### config.mk
export PLATFORM = asap7
export DESIGN_NAME = hazard_unit
export DESIGN_NICKNAME = d
export VERILOG_FILES = /design/src/rtl/hazard_unit.sv
export SDC_FILE = /design/constraint.sdc
export NUM_CORES = 1
export LEC_CHECK = 0
export BUFFER_PORTS_ARGS = -buffer_cell BUFx2_ASAP7_75t_R
export CELL_PAD_IN_SITES_DETAIL_PLACEMENT = 1
export CELL_PAD_IN_SITES_GLOBAL_PLACEMENT = 1
export CORE_MARGIN = 1
export CORE_UTILIZATION = 40
export CORNER = TC
export DETAILED_ROUTE_END_ITERATION = 16
export PLACE_DENSITY = 0.79
export SYNTH_ARGS = -nofsm -noshare
export SYNTH_HDL_FRONTEND = slang
export SYNTH_SLANG_ARGS = --single-unit
### constraint.sdc
# times in ps, capacitances in fF
create_clock -name clk -period 301 [get_ports clk]
set_input_delay 0 -clock clk [delete_from_list [all_inputs] [get_ports clk]]
set_output_delay 0 -clock clk [all_outputs]
set_load 2 [all_outputs]
### src/rtl/hazard_unit.sv
// rtl/hazard_unit.sv - pipeline hazard unit: forwarding selects, load-use stall, branch flush
// Tracks rs/rd/write-enable through E/M/W and counts stall and flush cycles.
module hazard_unit (
  input  logic        clk,
  input  logic        rst,
  input  logic [4:0]  Rs1D,
  input  logic [4:0]  Rs2D,
  input  logic [4:0]  RdD,
  input  logic        RegWriteD,
  input  logic        LoadD,
  input  logic        PCSrcE,
  output logic [1:0]  ForwardAE,
  output logic [1:0]  ForwardBE,
  output logic        StallF,
  output logic        StallD,
  output logic        FlushD,
  output logic        FlushE,
  output logic [15:0] StallCount,
  output logic [15:0] FlushCount
);

  logic [4:0] rs1e, rs2e, rde, rdm, rdw;
  logic       regwe, loade, regwm, regww;
  logic       lwstall;
  logic       flush_e_raw;

  function automatic logic [1:0] fwd_sel(
    input logic [4:0] rs,
    input logic [4:0] rd_m,
    input logic       regw_m,
    input logic [4:0] rd_w,
    input logic       regw_w
  );
    // M-stage result is younger, so it wins over W when both match
    if (regw_m && (rd_m != 5'd0) && (rd_m == rs))
      fwd_sel = 2'b10;
    else if (regw_w && (rd_w != 5'd0) && (rd_w == rs))
      fwd_sel = 2'b01;
    else
      fwd_sel = 2'b00;
  endfunction

  always_comb begin
    lwstall     = loade && (rde != 5'd0) && ((rde == Rs1D) || (rde == Rs2D)) && !PCSrcE;
    flush_e_raw = lwstall || PCSrcE;
    ForwardAE   = 2'b00;
    ForwardBE   = 2'b00;
    StallF      = 1'b0;
    StallD      = 1'b0;
    FlushD      = 1'b0;
    FlushE      = 1'b0;
    if (!rst) begin
      ForwardAE = fwd_sel(rs1e, rdm, regwm, rdw, regww);
      ForwardBE = fwd_sel(rs2e, rdm, regwm, rdw, regww);
      StallF    = lwstall;
      StallD    = lwstall;
      FlushD    = PCSrcE;
      FlushE    = flush_e_raw;
    end
  end

  always_ff @(posedge clk) begin
    if (rst) begin
      rs1e       <= 5'd0;
      rs2e       <= 5'd0;
      rde        <= 5'd0;
      regwe      <= 1'b0;
      loade      <= 1'b0;
      rdm        <= 5'd0;
      regwm      <= 1'b0;
      rdw        <= 5'd0;
      regww      <= 1'b0;
      StallCount <= 16'd0;
      FlushCount <= 16'd0;
    end else begin
      // a flushed E slot becomes a bubble, which is what ends a load-use stall
      if (flush_e_raw) begin
        rs1e  <= 5'd0;
        rs2e  <= 5'd0;
        rde   <= 5'd0;
        regwe <= 1'b0;
        loade <= 1'b0;
      end else begin
        rs1e  <= Rs1D;
        rs2e  <= Rs2D;
        rde   <= RdD;
        regwe <= RegWriteD;
        loade <= LoadD;
      end
      rdm   <= rde;
      regwm <= regwe;
      rdw   <= rdm;
      regww <= regwm;
      if (lwstall && (StallCount != 16'hFFFF))
        StallCount <= StallCount + 16'd1;
      if (PCSrcE && (FlushCount != 16'hFFFF))
        FlushCount <= FlushCount + 16'd1;
    end
  end

endmodule

=== Word level (Yosys, flattened, before mapping) ===
Cells that the tools add are included.

* Word-level logic and storage cells: 48
* Register bits after elaboration: 61
* Input port bits: 20

* Reductions and logical operators: 18
* Equal/unequal tests: 8
* Mux-type cells: 9
* $add $sub $neg: 2

{| class="wikitable"
|+ Operators by type and width
! kind !! number
|-
| $add 16x1->16 const B || 2
|-
| $ne 16x16->1 const B || 2
|-
| $eq 5x5->1 || 6
|-
| $reduce_bool 5->1 || 3
|-
| $logic_and 1x1->1 || 11
|-
| $mux 2 || 4
|-
| $mux 1 || 5
|-
| $logic_or 1x1->1 || 2
|-
| $reduce_or 2->1 || 1
|-
| $logic_not 1->1 || 1
|}

=== Depth between registers and ports, before layout ===
Gate-level depths: netlist of the first run.

* Depth after elaboration: 6
* Depth in mapped cells: 7

=== Worst setup path before layout of the first run ===
Ideal clock, no wire load.

* Path kind: register -> register
* From: register FlushCount[0]
* To: register FlushCount[9]
* Arrival time: 290.1 ps
* Slack: -6.4 ps
* Data required time: 283.7 ps
* Stages on the path, launching flop included: 7
* Cells stage by stage: DFFHQNx1 OR5x1 OR4x2 OA211x2 BUFx3 XNOR2x2 AND2x2

* Word-level cells in the longest chain between the ends: 2

{| class="wikitable"
|+ RTL lines
! item !! line !! RTL
|-
| start: declaration || 19 || <nowiki>output logic [15:0] FlushCount</nowiki>
|-
| start signal: assignment || 97 || <nowiki>FlushCount <= FlushCount + 16'd1;</nowiki>
|-
| parallel branches: the longest is 2 deep, another holds $add 16x1->16 || - ||
|}

Several ways; the timed one is not identified.
A chain may end at the register's enable or synchronous reset.

=== Worst setup path after layout of the first run ===
* From: register rde[1]
* To: register StallCount[4]

* Word-level cells in the longest chain between the ends: 5

{| class="wikitable"
|+ RTL lines
! item !! line !! RTL
|-
| start: declaration || 22 || <nowiki>logic [4:0] rs1e, rs2e, rde, rdm, rdw;</nowiki>
|-
| start signal: assignment || 86 || <nowiki>rde <= RdD;</nowiki>
|-
| $eq 5x5->1 / $reduce_bool 5->1 (equally long branches) || 44 || <nowiki>lwstall = loade && (rde != 5'd0) && ((rde == Rs1D) || (rde == Rs2D)) && !PCSrcE;</nowiki>
|-
| $logic_or 1x1->1 / $logic_and 1x1->1 (equally long branches) || 44 ||
|-
| $logic_and 1x1->1 (*) (2 in series) || 44 ||
|-
| $logic_and 1x1->1 (*) || 94 || <nowiki>if (lwstall && (StallCount != 16'hFFFF))</nowiki>
|-
| end signal: assignment || 95 || <nowiki>StallCount <= StallCount + 16'd1;</nowiki>
|-
| end: declaration || 18 || <nowiki>output logic [15:0] StallCount,</nowiki>
|}

Every way passes the cells marked *; elsewhere a longest branch is shown, timed or not.

==> results.sh, run 1 <==
export IMPL_vias_per_cell=6.31
export IMPL_outcome="finished, violations left"
export IMPL_required_ps=354
export IMPL_hold_violations=0
export IMPL_cts_root_buf="BUFx2"
export IMPL_ant_nets=0
export IMPL_violations="setup timing"
export IMPL_finalPower_mw=0.530
export IMPL_postPlaceCellArea_sq_um=52.3
export IMPL_post_route_period_util=1.05
export IMPL_crit_type="reg2reg"
export IMPL_grt_pass1_vias=3553
export IMPL_synth_most_common_cell="DFFHQNx1"
export IMPL_drive_above_1_share=0.560
export IMPL_antenna_cells=0
export IMPL_rsz0062_at_grt="yes"
export IMPL_worst_setup_path_end_kind="flip-flop"
export IMPL_tns_ps=-91.6
export IMPL_dieArea_sq_um=157
export IMPL_cts_path_max_buffers=2
export IMPL_clkLatencyLatePin_ps=65
export IMPL_max_slew_margin=0.656
export IMPL_yosys_top_cells_area="DFFHQNx1 40%, XNOR2x2 8.3%, NOR2x1 5.5%, AND2x2 4.7%, INVx1 3.8%"
export IMPL_synth_nets=345
export IMPL_fin_skew_ps=6.23
export IMPL_wl_microns=1100
export IMPL_design_area_sq_um=61.4
export IMPL_irDropWorstVdd_uv=3410
export IMPL_path_max_fanout=11
export IMPL_netlist_instances=325
export IMPL_place_congestion=0.529
export IMPL_synthesis_area_sq_um=44.3
export IMPL_post_synth_top_area_cell="DFFHQNx1"
export IMPL_ys_ff_latch=61
export IMPL_ys_flop_type="DFFHQNx1"
export IMPL_post_route_min_period_ps=315
export IMPL_critPathLaunch="rde[1]"
export IMPL_worst_slew_pin_slew_ps=110
export IMPL_whs_ps=3.19
export IMPL_io_pins=60
export IMPL_clkSinkCount=61
export IMPL_post_layout_nonfiller_instances=572
export IMPL_drt_wirelength_per_cell_microns=1.92
export IMPL_cts_max_level=3
export IMPL_min_path_type="in2reg"
export IMPL_grt_max_degree=27
export IMPL_core_area_sq_um=107
export IMPL_vias=3609
export IMPL_final_util=0.571
export IMPL_setup_violations_final=13
export IMPL_p_leak_nw=61.9
export IMPL_overflow=0
export IMPL_drcViolationCount=0
export IMPL_final_nets=511
export IMPL_post_dp_hpwl_microns=697
export IMPL_first_iter_violations=79
export IMPL_placedCellCount=473
export IMPL_die_w_microns=12.5
export IMPL_ys_top_cells_by_count="61 x DFFHQNx1, 39 x INVx1, 28 x NOR2x1"
export IMPL_drv_cap=0
export IMPL_port_buffers=59
export IMPL_yosys_warnings=1
export IMPL_rows=38
export IMPL_start_util=0.412
export IMPL_synth_top_cell_area_share=0.401
export IMPL_syn_avg_cell_area_sq_um=0.136
export IMPL_cts_tree="built"
export IMPL_r2r_start="rde[1]"
export IMPL_firstDrtPassIters=2
export IMPL_setup_ws_ps=-13.6
export IMPL_grt_pass1_wl_microns=1700
export IMPL_post_place_ws_ps=12.5
export IMPL_p_per_area_nw_per_um2=8630
export IMPL_clkTransAtPathRegs_ps=37
export IMPL_reg2reg_setup_slack_ps=-14
export IMPL_cp_arrival_ps=368
export IMPL_fmax_ghz=3.18
export IMPL_synth_cell_types=32
export IMPL_synthArstFlopShare=0
export IMPL_numCtsBuffers=9
export IMPL_hp_start="PCSrcE"
export IMPL_yosysSeqAreaShare=0.401
export IMPL_syn_to_final_growth_pct=38.5
export IMPL_critPathLaunchType="flip-flop"
export IMPL_die_h_microns=12.5
export IMPL_grt_use_total=0.0864
export IMPL_slew_violations=0
-- worst max-delay path, cell delays in order (launching register included) --
cell	delay, ps
DFFHQNx1	72
XNOR2x2	41
OR5x1	56
AOI21x1	18
BUFx6f	22
BUFx3	28
AND5x1	45
AO21x2	19
-- where the power goes --
part	switching, mW	internal, mW
clock	0.103	0.122
sequential	0.00429	0.242
combinational	0.0227	0.0356
-- cell type report --
type	count	area (sq um)
multi-input combinational	210	23.9
clock inverter	3	0.525
timing repair buffer	170	13.4
fill	786	46.1
inverter	39	1.71
tap	76	2.22
sequential	61	17.8
clock buffer	13	1.85
-- flip-flops by register name, indices dropped and copies added (netlist names) --
register	count
StallCount	16
rdw	5
rs2e	5
rdm	5
FlushCount	16
regwe	1
regww	1
regwm	1
rde	5
rs1e	5
loade	1
-- cells in the final DEF, fill, tap and decap left out, types with 2 or more instances in the layout --
cell	count
AND5x1	6
INVx1	39
OA211x2	5
INVx5	2
OR4x1	13
AND2x2	21
XNOR2x2	23
XOR2x2	10
AND2x4	3
AO21x1	13
BUFx6f	6
BUFx2	132
OA21x2	7
OR2x4	2
DFFHQNx1	61
AND3x1	14
OA31x2	2
AO21x2	4
OR2x2	6
OAI21x1	5
AND4x1	6
AOI21x1	5
OR3x1	13
OR5x1	7
NOR3x1	5
BUFx3	41
AO31x2	4
NOR2x1	28
BUFx24	2
-- cell families (layout without fill, tap and decap cells) --
group / Yosys count / count (layout) / share of synthesized area
AOI/OAI and AO/OA: 47 / 47 / 0.128
xor gates and xnor gates: 33 / 33 / 0.119
buffers and inverters: 54 / 225 / 0.0671
DFF: 61 / 61 / 0.401
and+or+nand+nor: 130 / 130 / 0.284
-- final timing paths --
check                           depth (start not counted)             to
worst max-delay path                                    7  StallCount[4]
worst min-delay path                                    5  FlushCount[0]
worst max register to register                          7  StallCount[4]
worst min register to register                          1          regwm
-- what timing repair did --
item,4_1_cts,5_1_grt
endpoints found under the setup margin,3,31
hold buffers,62,6
pin swaps,6,12
gates cloned,0,1
hold endpoints to repair,38,6
setup buffers,8,7
gates resized for setup,4,12
-- metal layers --
metal  GRT usage  wire [microns]  vias to the layer above  part of all wire
M1             -               -                     1432                 -
M3         0.185             566                      201              0.52
M2         0.178             400                     1932              0.36
M4        0.0271              86                       44             0.078
M7             0               0                        -                 0
M6             0               0                        0                 0
M5        0.0296              43                        0             0.039
(Power assumes the default switching activity.)
==> inputs of run 2 (changes only) <==
--- a/config.mk
+++ b/config.mk
@@ -12,4 +12,5 @@
 export CORE_UTILIZATION = 40
 export CORNER = TC
+export CTS_CLUSTER_DIAMETER = 8
 export DETAILED_ROUTE_END_ITERATION = 16
 export PLACE_DENSITY = 0.79
==> constraint.sdc (replaced) <==
# times in ps, capacitances in fF
create_clock -name clk -period 301 [get_ports clk]
set_input_delay 60.2 -clock clk [delete_from_list [all_inputs] [get_ports clk]]
set_output_delay 60.2 -clock clk [all_outputs]
set_load 2 [all_outputs]
==> run 2 against run 1 <==
The run still ends with setup timing unresolved. Sequential power about the same. Count of clock-buffer cells in the layout shrank 1. Clock skew down 0.53 ps. Worst hold slack better by 5.7 ps. Sequential share of layout area increased by 1.9 points. Total power up 0.61%. Worst setup slack worse by 50 ps. Via count fell by 11%. Wire length shrank 11%. First-iteration DRC count down 28%. Maximum frequency shrank 14%. Critical path type is now reg2out.
==> results.sh, run 2 (synthesis results as in run 1) <==
export IMPL_outcome="finished, violations left"
export IMPL_violations="setup timing"
export IMPL_hold_violations=0
export IMPL_worst_setup_path_end_kind="output pin"
export IMPL_clkLatencyLatePin_ps=65
export IMPL_setup_violations_final=20
export IMPL_grt_use_total=0.0793
export IMPL_setup_ws_ps=-64.1
export IMPL_cts_path_max_buffers=2
export IMPL_reg2regPathDepth=7
export IMPL_wl_microns=973
export IMPL_io_pins=60
export IMPL_worstReg2RegEnd="StallCount[3]"
export IMPL_antenna_cells=0
export IMPL_vias=3217
export IMPL_post_dp_hpwl_microns=739
export IMPL_path_max_fanout=4
export IMPL_min_path_type="in2reg"
export IMPL_start_util=0.412
export IMPL_cts_max_level=3
export IMPL_drive_above_1_share=0.498
export IMPL_r2r_start="rde[3]"
export IMPL_crit_type="reg2out"
export IMPL_dieArea_sq_um=157
export IMPL_cts_tree="built"
export IMPL_whs_ps=8.85
export IMPL_rsz0062_at_grt="yes"
export IMPL_final_nets=451
export IMPL_reg_largest_list="FlushCount: 16 flops, StallCount: 16 flops"
export IMPL_syn_to_final_growth_pct=29.8
export IMPL_drt_wirelength_per_cell_microns=1.90
export IMPL_p_leak_nw=58.7
export IMPL_fillers=749
export IMPL_clkTransAtPathRegs_ps=38
export IMPL_grt_max_degree=23
export IMPL_worst_slew_pin_slew_ps=87.2
export IMPL_drt_m2_wl_microns=380
export IMPL_min_to="rde[1]"
export IMPL_post_route_period_util=1.21
export IMPL_overflow=0
export IMPL_vias_per_cell=6.28
export IMPL_first_iter_violations=57
export IMPL_route_m4_wl_microns=69
export IMPL_reg2reg_setup_slack_ps=-16
export IMPL_tns_ps=-424
export IMPL_p_per_area_nw_per_um2=9260
export IMPL_max_slew_margin=0.727
export IMPL_numCtsBuffers=9
export IMPL_hp_start="RdD[1]"
export IMPL_die_w_microns=12.5
export IMPL_post_route_min_period_ps=365
export IMPL_whs_path_depth=2
export IMPL_clkSinkCount=61
export IMPL_critPathLaunchType="flip-flop"
export IMPL_port_buffers=59
export IMPL_cp_arrival_ps=305
export IMPL_postPlaceCellArea_sq_um=53.5
export IMPL_fin_skew_ps=5.70
export IMPL_core_area_sq_um=107
export IMPL_irDropWorstVdd_uv=5020
export IMPL_grt_pass1_vias=3359
export IMPL_drcViolationCount=0
export IMPL_rows=38
export IMPL_firstDrtPassIters=4
export IMPL_cts_root_buf="BUFx2"
export IMPL_required_ps=241
export IMPL_layout_common_cells="61 x DFFHQNx1, 61 x BUFx2, 51 x BUFx3, 39 x INVx1, 28 x NOR2x1"
export IMPL_design_area_sq_um=57.5
export IMPL_slew_violations=0
export IMPL_fmax_ghz=2.74
export IMPL_highest_layer="M5"
export IMPL_grt_pass1_wl_microns=1550
export IMPL_die_h_microns=12.5
export IMPL_ant_nets=0
export IMPL_place_congestion=0.544
export IMPL_wl_m3_microns=480
export IMPL_drv_cap=0
==> run 2: cell types whose count changed in the layout (fill, tap and decap cells not counted), sizes merged <==
| cell | before | now |
|---|---|---|
| BUF | 183 | 122 |
| CKINVDC | 1 | 2 |
==> run 2: critical path, stage by stage, from the launching register on <==
cell	delay, ps
DFFHQNx1	72
XNOR2x2	42
OR5x1	51
AOI21x1	30
AND2x4	27
BUFx6f	16
==> run 2: metal layers <==
metal	GRT usage	vias to the layer above
M2	0.164	1713
M7	0	-
M4	0.0266	47
M6	0	0
M3	0.167	145
M5	0.0277	0
M1	-	1312
==> run 2: how the worst max path moves through the flow <==
stage / depth (start not counted) / endpoint / startpoint / slack, ps
after floorplan: 6 / StallF / rde[2] / -20
after global placement: 6 / StallD / Rs2D[2] / -14
after detailed placement: 7 / StallCount[6] / Rs2D[2] / -17
after CTS: 5 / StallD / rde[2] / -69
after global routing: 5 / StallD / rde[2] / -78
final: 5 / StallD / rde[3] / -64
==> run 2: power breakdown <==
part	switching, mW	internal [mW]
Sequential	0.00415	0.242
Combinational	0.0178	0.0253
Clock	0.106	0.138
Total	0.128	0.405
==> run 2: stage by stage <==
step / setup WS, ps / instances / total power [mW] / utilization
after detailed placement: -16.9 / 486 / 0.299 / 0.498
final: -64.1 / 512 / 0.533 / 0.535
after CTS: -68.8 / 511 / 0.535 / 0.534
after floorplan: -20.4 / 325 / 0.286 / -
after global routing: -77.8 / 512 / 0.545 / 0.535
after global placement: -14.2 / 486 / 0.299 / 0.498
==> run 2: cell type report <==
class / count / area (sq um) / share of cell area
Clock buffer: 12 / 1.97 / 0.0342
Tap cell: 76 / 2.22 / 0.0385
Multi-Input combinational cell: 210 / 23.8 / 0.413
Inverter: 39 / 1.71 / 0.0296
Timing Repair Buffer: 110 / 9.27 / 0.161
Sequential cell: 61 / 17.8 / 0.309
Clock inverter: 4 / 0.846 / 0.0147
==> run 2: what timing repair did <==
item                                    4_1_cts  5_1_grt
pin swaps                                    15       11
gates cloned                                  1        0
resized for setup                            12        3
setup buffers                                 8        1
hold endpoints to repair                      0        0
endpoints found under the setup margin       15       19
hold buffers                                  0        0
==> inputs of run 3 (changes only) <==
PLACE_DENSITY = 0.88   (was 0.79)
SETUP_SLACK_MARGIN = 40.0   (was default)
==> run 3 against run 2 <==
The run still ends with setup timing unresolved. Core utilization increased by 2.7 points. First-iteration DRC count decreased by 14%. Sequential power about the same. Sequential share of layout area decreased by 1.4 points. Non-clock buffer count increased by 21. Combinational power increased by 6.3%. Global-route usage increased by 0.72 points. Die area unchanged. Flip-flop and latch count unchanged. Count of clock-buffer cells in the layout increased by 2. Clock skew increased by 0.57 ps. Critical path type unchanged.
==> results.sh, run 3 (synthesis results as in run 1) <==
export IMPL_cts_root_buf="BUFx2"
export IMPL_cts_path_max_buffers=2
export IMPL_post_route_min_period_ps=361
export IMPL_whs_path_depth=2
export IMPL_reg_largest_list="FlushCount: 16 flops, StallCount: 16 flops"
export IMPL_first_iter_violations=49
export IMPL_grt_use_total=0.0865
export IMPL_worst_slew_pin_slew_ps=93.3
export IMPL_clkLatencyLatePin_ps=65
export IMPL_firstDrtPassIters=3
export IMPL_dieArea_sq_um=157
export IMPL_reg2reg_setup_slack_ps=-21
export IMPL_numCtsBuffers=9
export IMPL_outcome="finished, violations left"
export IMPL_cp_arrival_ps=301
export IMPL_ant_nets=0
export IMPL_hold_violations=0
export IMPL_fmax_ghz=2.77
export IMPL_hp_start="RdD[1]"
export IMPL_cts_max_level=3
export IMPL_crit_type="reg2out"
export IMPL_setup_violations_final=31
export IMPL_start_util=0.412
export IMPL_grt_pass1_vias=3449
export IMPL_reg2regPathDepth=6
export IMPL_overflow=0
export IMPL_vias=3362
export IMPL_die_w_microns=12.5
export IMPL_ctsHoldBuffers=0
export IMPL_critPathLaunchType="flip-flop"
export IMPL_clkTransAtPathRegs_ps=33
export IMPL_final_nets=472
export IMPL_drive_above_1_share=0.547
export IMPL_layout_common_cells="70 x BUFx3, 59 x DFFHQNx1, 59 x BUFx2, 37 x INVx1, 28 x NOR2x1"
export IMPL_fin_skew_ps=6.27
export IMPL_min_path_type="in2reg"
export IMPL_slew_violations=0
export IMPL_vias_per_cell=6.31
export IMPL_syn_to_final_growth_pct=36.3
export IMPL_setup_ws_ps=-60.4
export IMPL_grt_pass1_wl_microns=1670
export IMPL_required_ps=241
export IMPL_worst_setup_path_end_kind="output pin"
export IMPL_place_congestion=0.531
export IMPL_drv_cap=0
export IMPL_antenna_cells=0
export IMPL_r2r_start="rde[4]"
export IMPL_violations="setup timing"
export IMPL_layout_commonest_cell="BUFx3"
export IMPL_core_area_sq_um=107
export IMPL_drt_wirelength_per_cell_microns=2.05
export IMPL_grt_max_degree=19
export IMPL_whs_ps=10.6
export IMPL_io_pins=60
export IMPL_critPathLaunch="rde[1]"
export IMPL_rows=38
export IMPL_p_per_area_nw_per_um2=8730
export IMPL_irDropWorstVdd_uv=2900
export IMPL_post_route_period_util=1.20
export IMPL_wl_microns=1090
export IMPL_post_dp_hpwl_microns=762
export IMPL_finalPower_mw=0.527
export IMPL_drcViolationCount=0
export IMPL_max_slew_margin=0.708
export IMPL_p_leak_nw=64.2
export IMPL_port_buffers=59
export IMPL_rsz0062_at_grt="yes"
export IMPL_path_max_fanout=4
export IMPL_die_h_microns=12.5
export IMPL_clkSinkCount=61
export IMPL_worstReg2RegEnd="rs2e[0]"
export IMPL_min_to="rde[1]"
export IMPL_cts_tree="built"
run 3: cell count changes in the layout (fill, tap and decap cells not counted), moves of 3 or more:
cell	delta
BUFx10	+3
AND5x1	-6
AND5x2	+6
BUFx3	+19
BUFx6f	+3
run 3: final cells by class:
type / count / area, sq um
inverter: 39 / 1.79
sequential: 61 / 17.8
multi-input combinational: 210 / 24.9
clock buffer: 14 / 2.14
timing repair buffer: 131 / 11.3
tap: 76 / 2.22
clock inverter: 2 / 0.146
fill: 749 / 47.1
run 3: stage by stage:
stage / util / setup TNS [ps] / instance area (sq um) / instances / setup slack (ps)
5_1_grt: 0.562 / -1022 / 60.4 / 533 / -74.1
6_report: 0.562 / -670 / 60.4 / 533 / -60.4
2_1_floorplan: - / -32.6 / 44.8 / 325 / -20.1
3_5_place_dp: 0.492 / -299 / 52.9 / 480 / -13.0
4_1_cts: 0.546 / -689 / 58.7 / 520 / -62.7
3_3_place_gp: 0.492 / -158 / 52.9 / 480 / -7.76
run 3: worst max path at each step:
stage | slack [ps] | end | cells after the start
6_report | -60 | StallD | 5
5_1_grt | -74 | StallD | 5
4_1_cts | -63 | StallD | 5
3_5_place_dp | -13 | rs2e[0] | 6
3_3_place_gp | -8 | rs2e[0] | 6
2_1_floorplan | -20 | StallF | 6
run 3: worst max-delay path: stages (launching register included):
cell,delay [ps]
DFFHQNx1,69
XNOR2x2,40
OR5x1,53
AOI21x1,30
AND2x4,27
BUFx6f,17
run 3: where the power goes:
part	internal (mW)	total [mW]	switching, mW
combinational	0.0268	0.0458	0.0189
sequential	0.242	0.246	0.00417
clock	0.140	0.235	0.0955
run 3: repair_timing:
action / 4_1_cts / 5_1_grt
pin swaps: 29 / 9
gates resized for setup: 25 / 17
setup buffers: 23 / 13
gates cloned: 1 / 0
setup endpoints to repair: 51 / 58
endpoints found under the hold margin: 0 / 0
run 3: routing by layer:
layer,routed length [microns],global-route usage,part of all wire,up-vias
M7,0,0,0,-
M6,0,0,0,2
M5,43,0.0310,0.039,2
M4,86,0.0292,0.079,39
M3,557,0.183,0.51,145
M2,405,0.178,0.37,1820
M1,-,-,-,1354
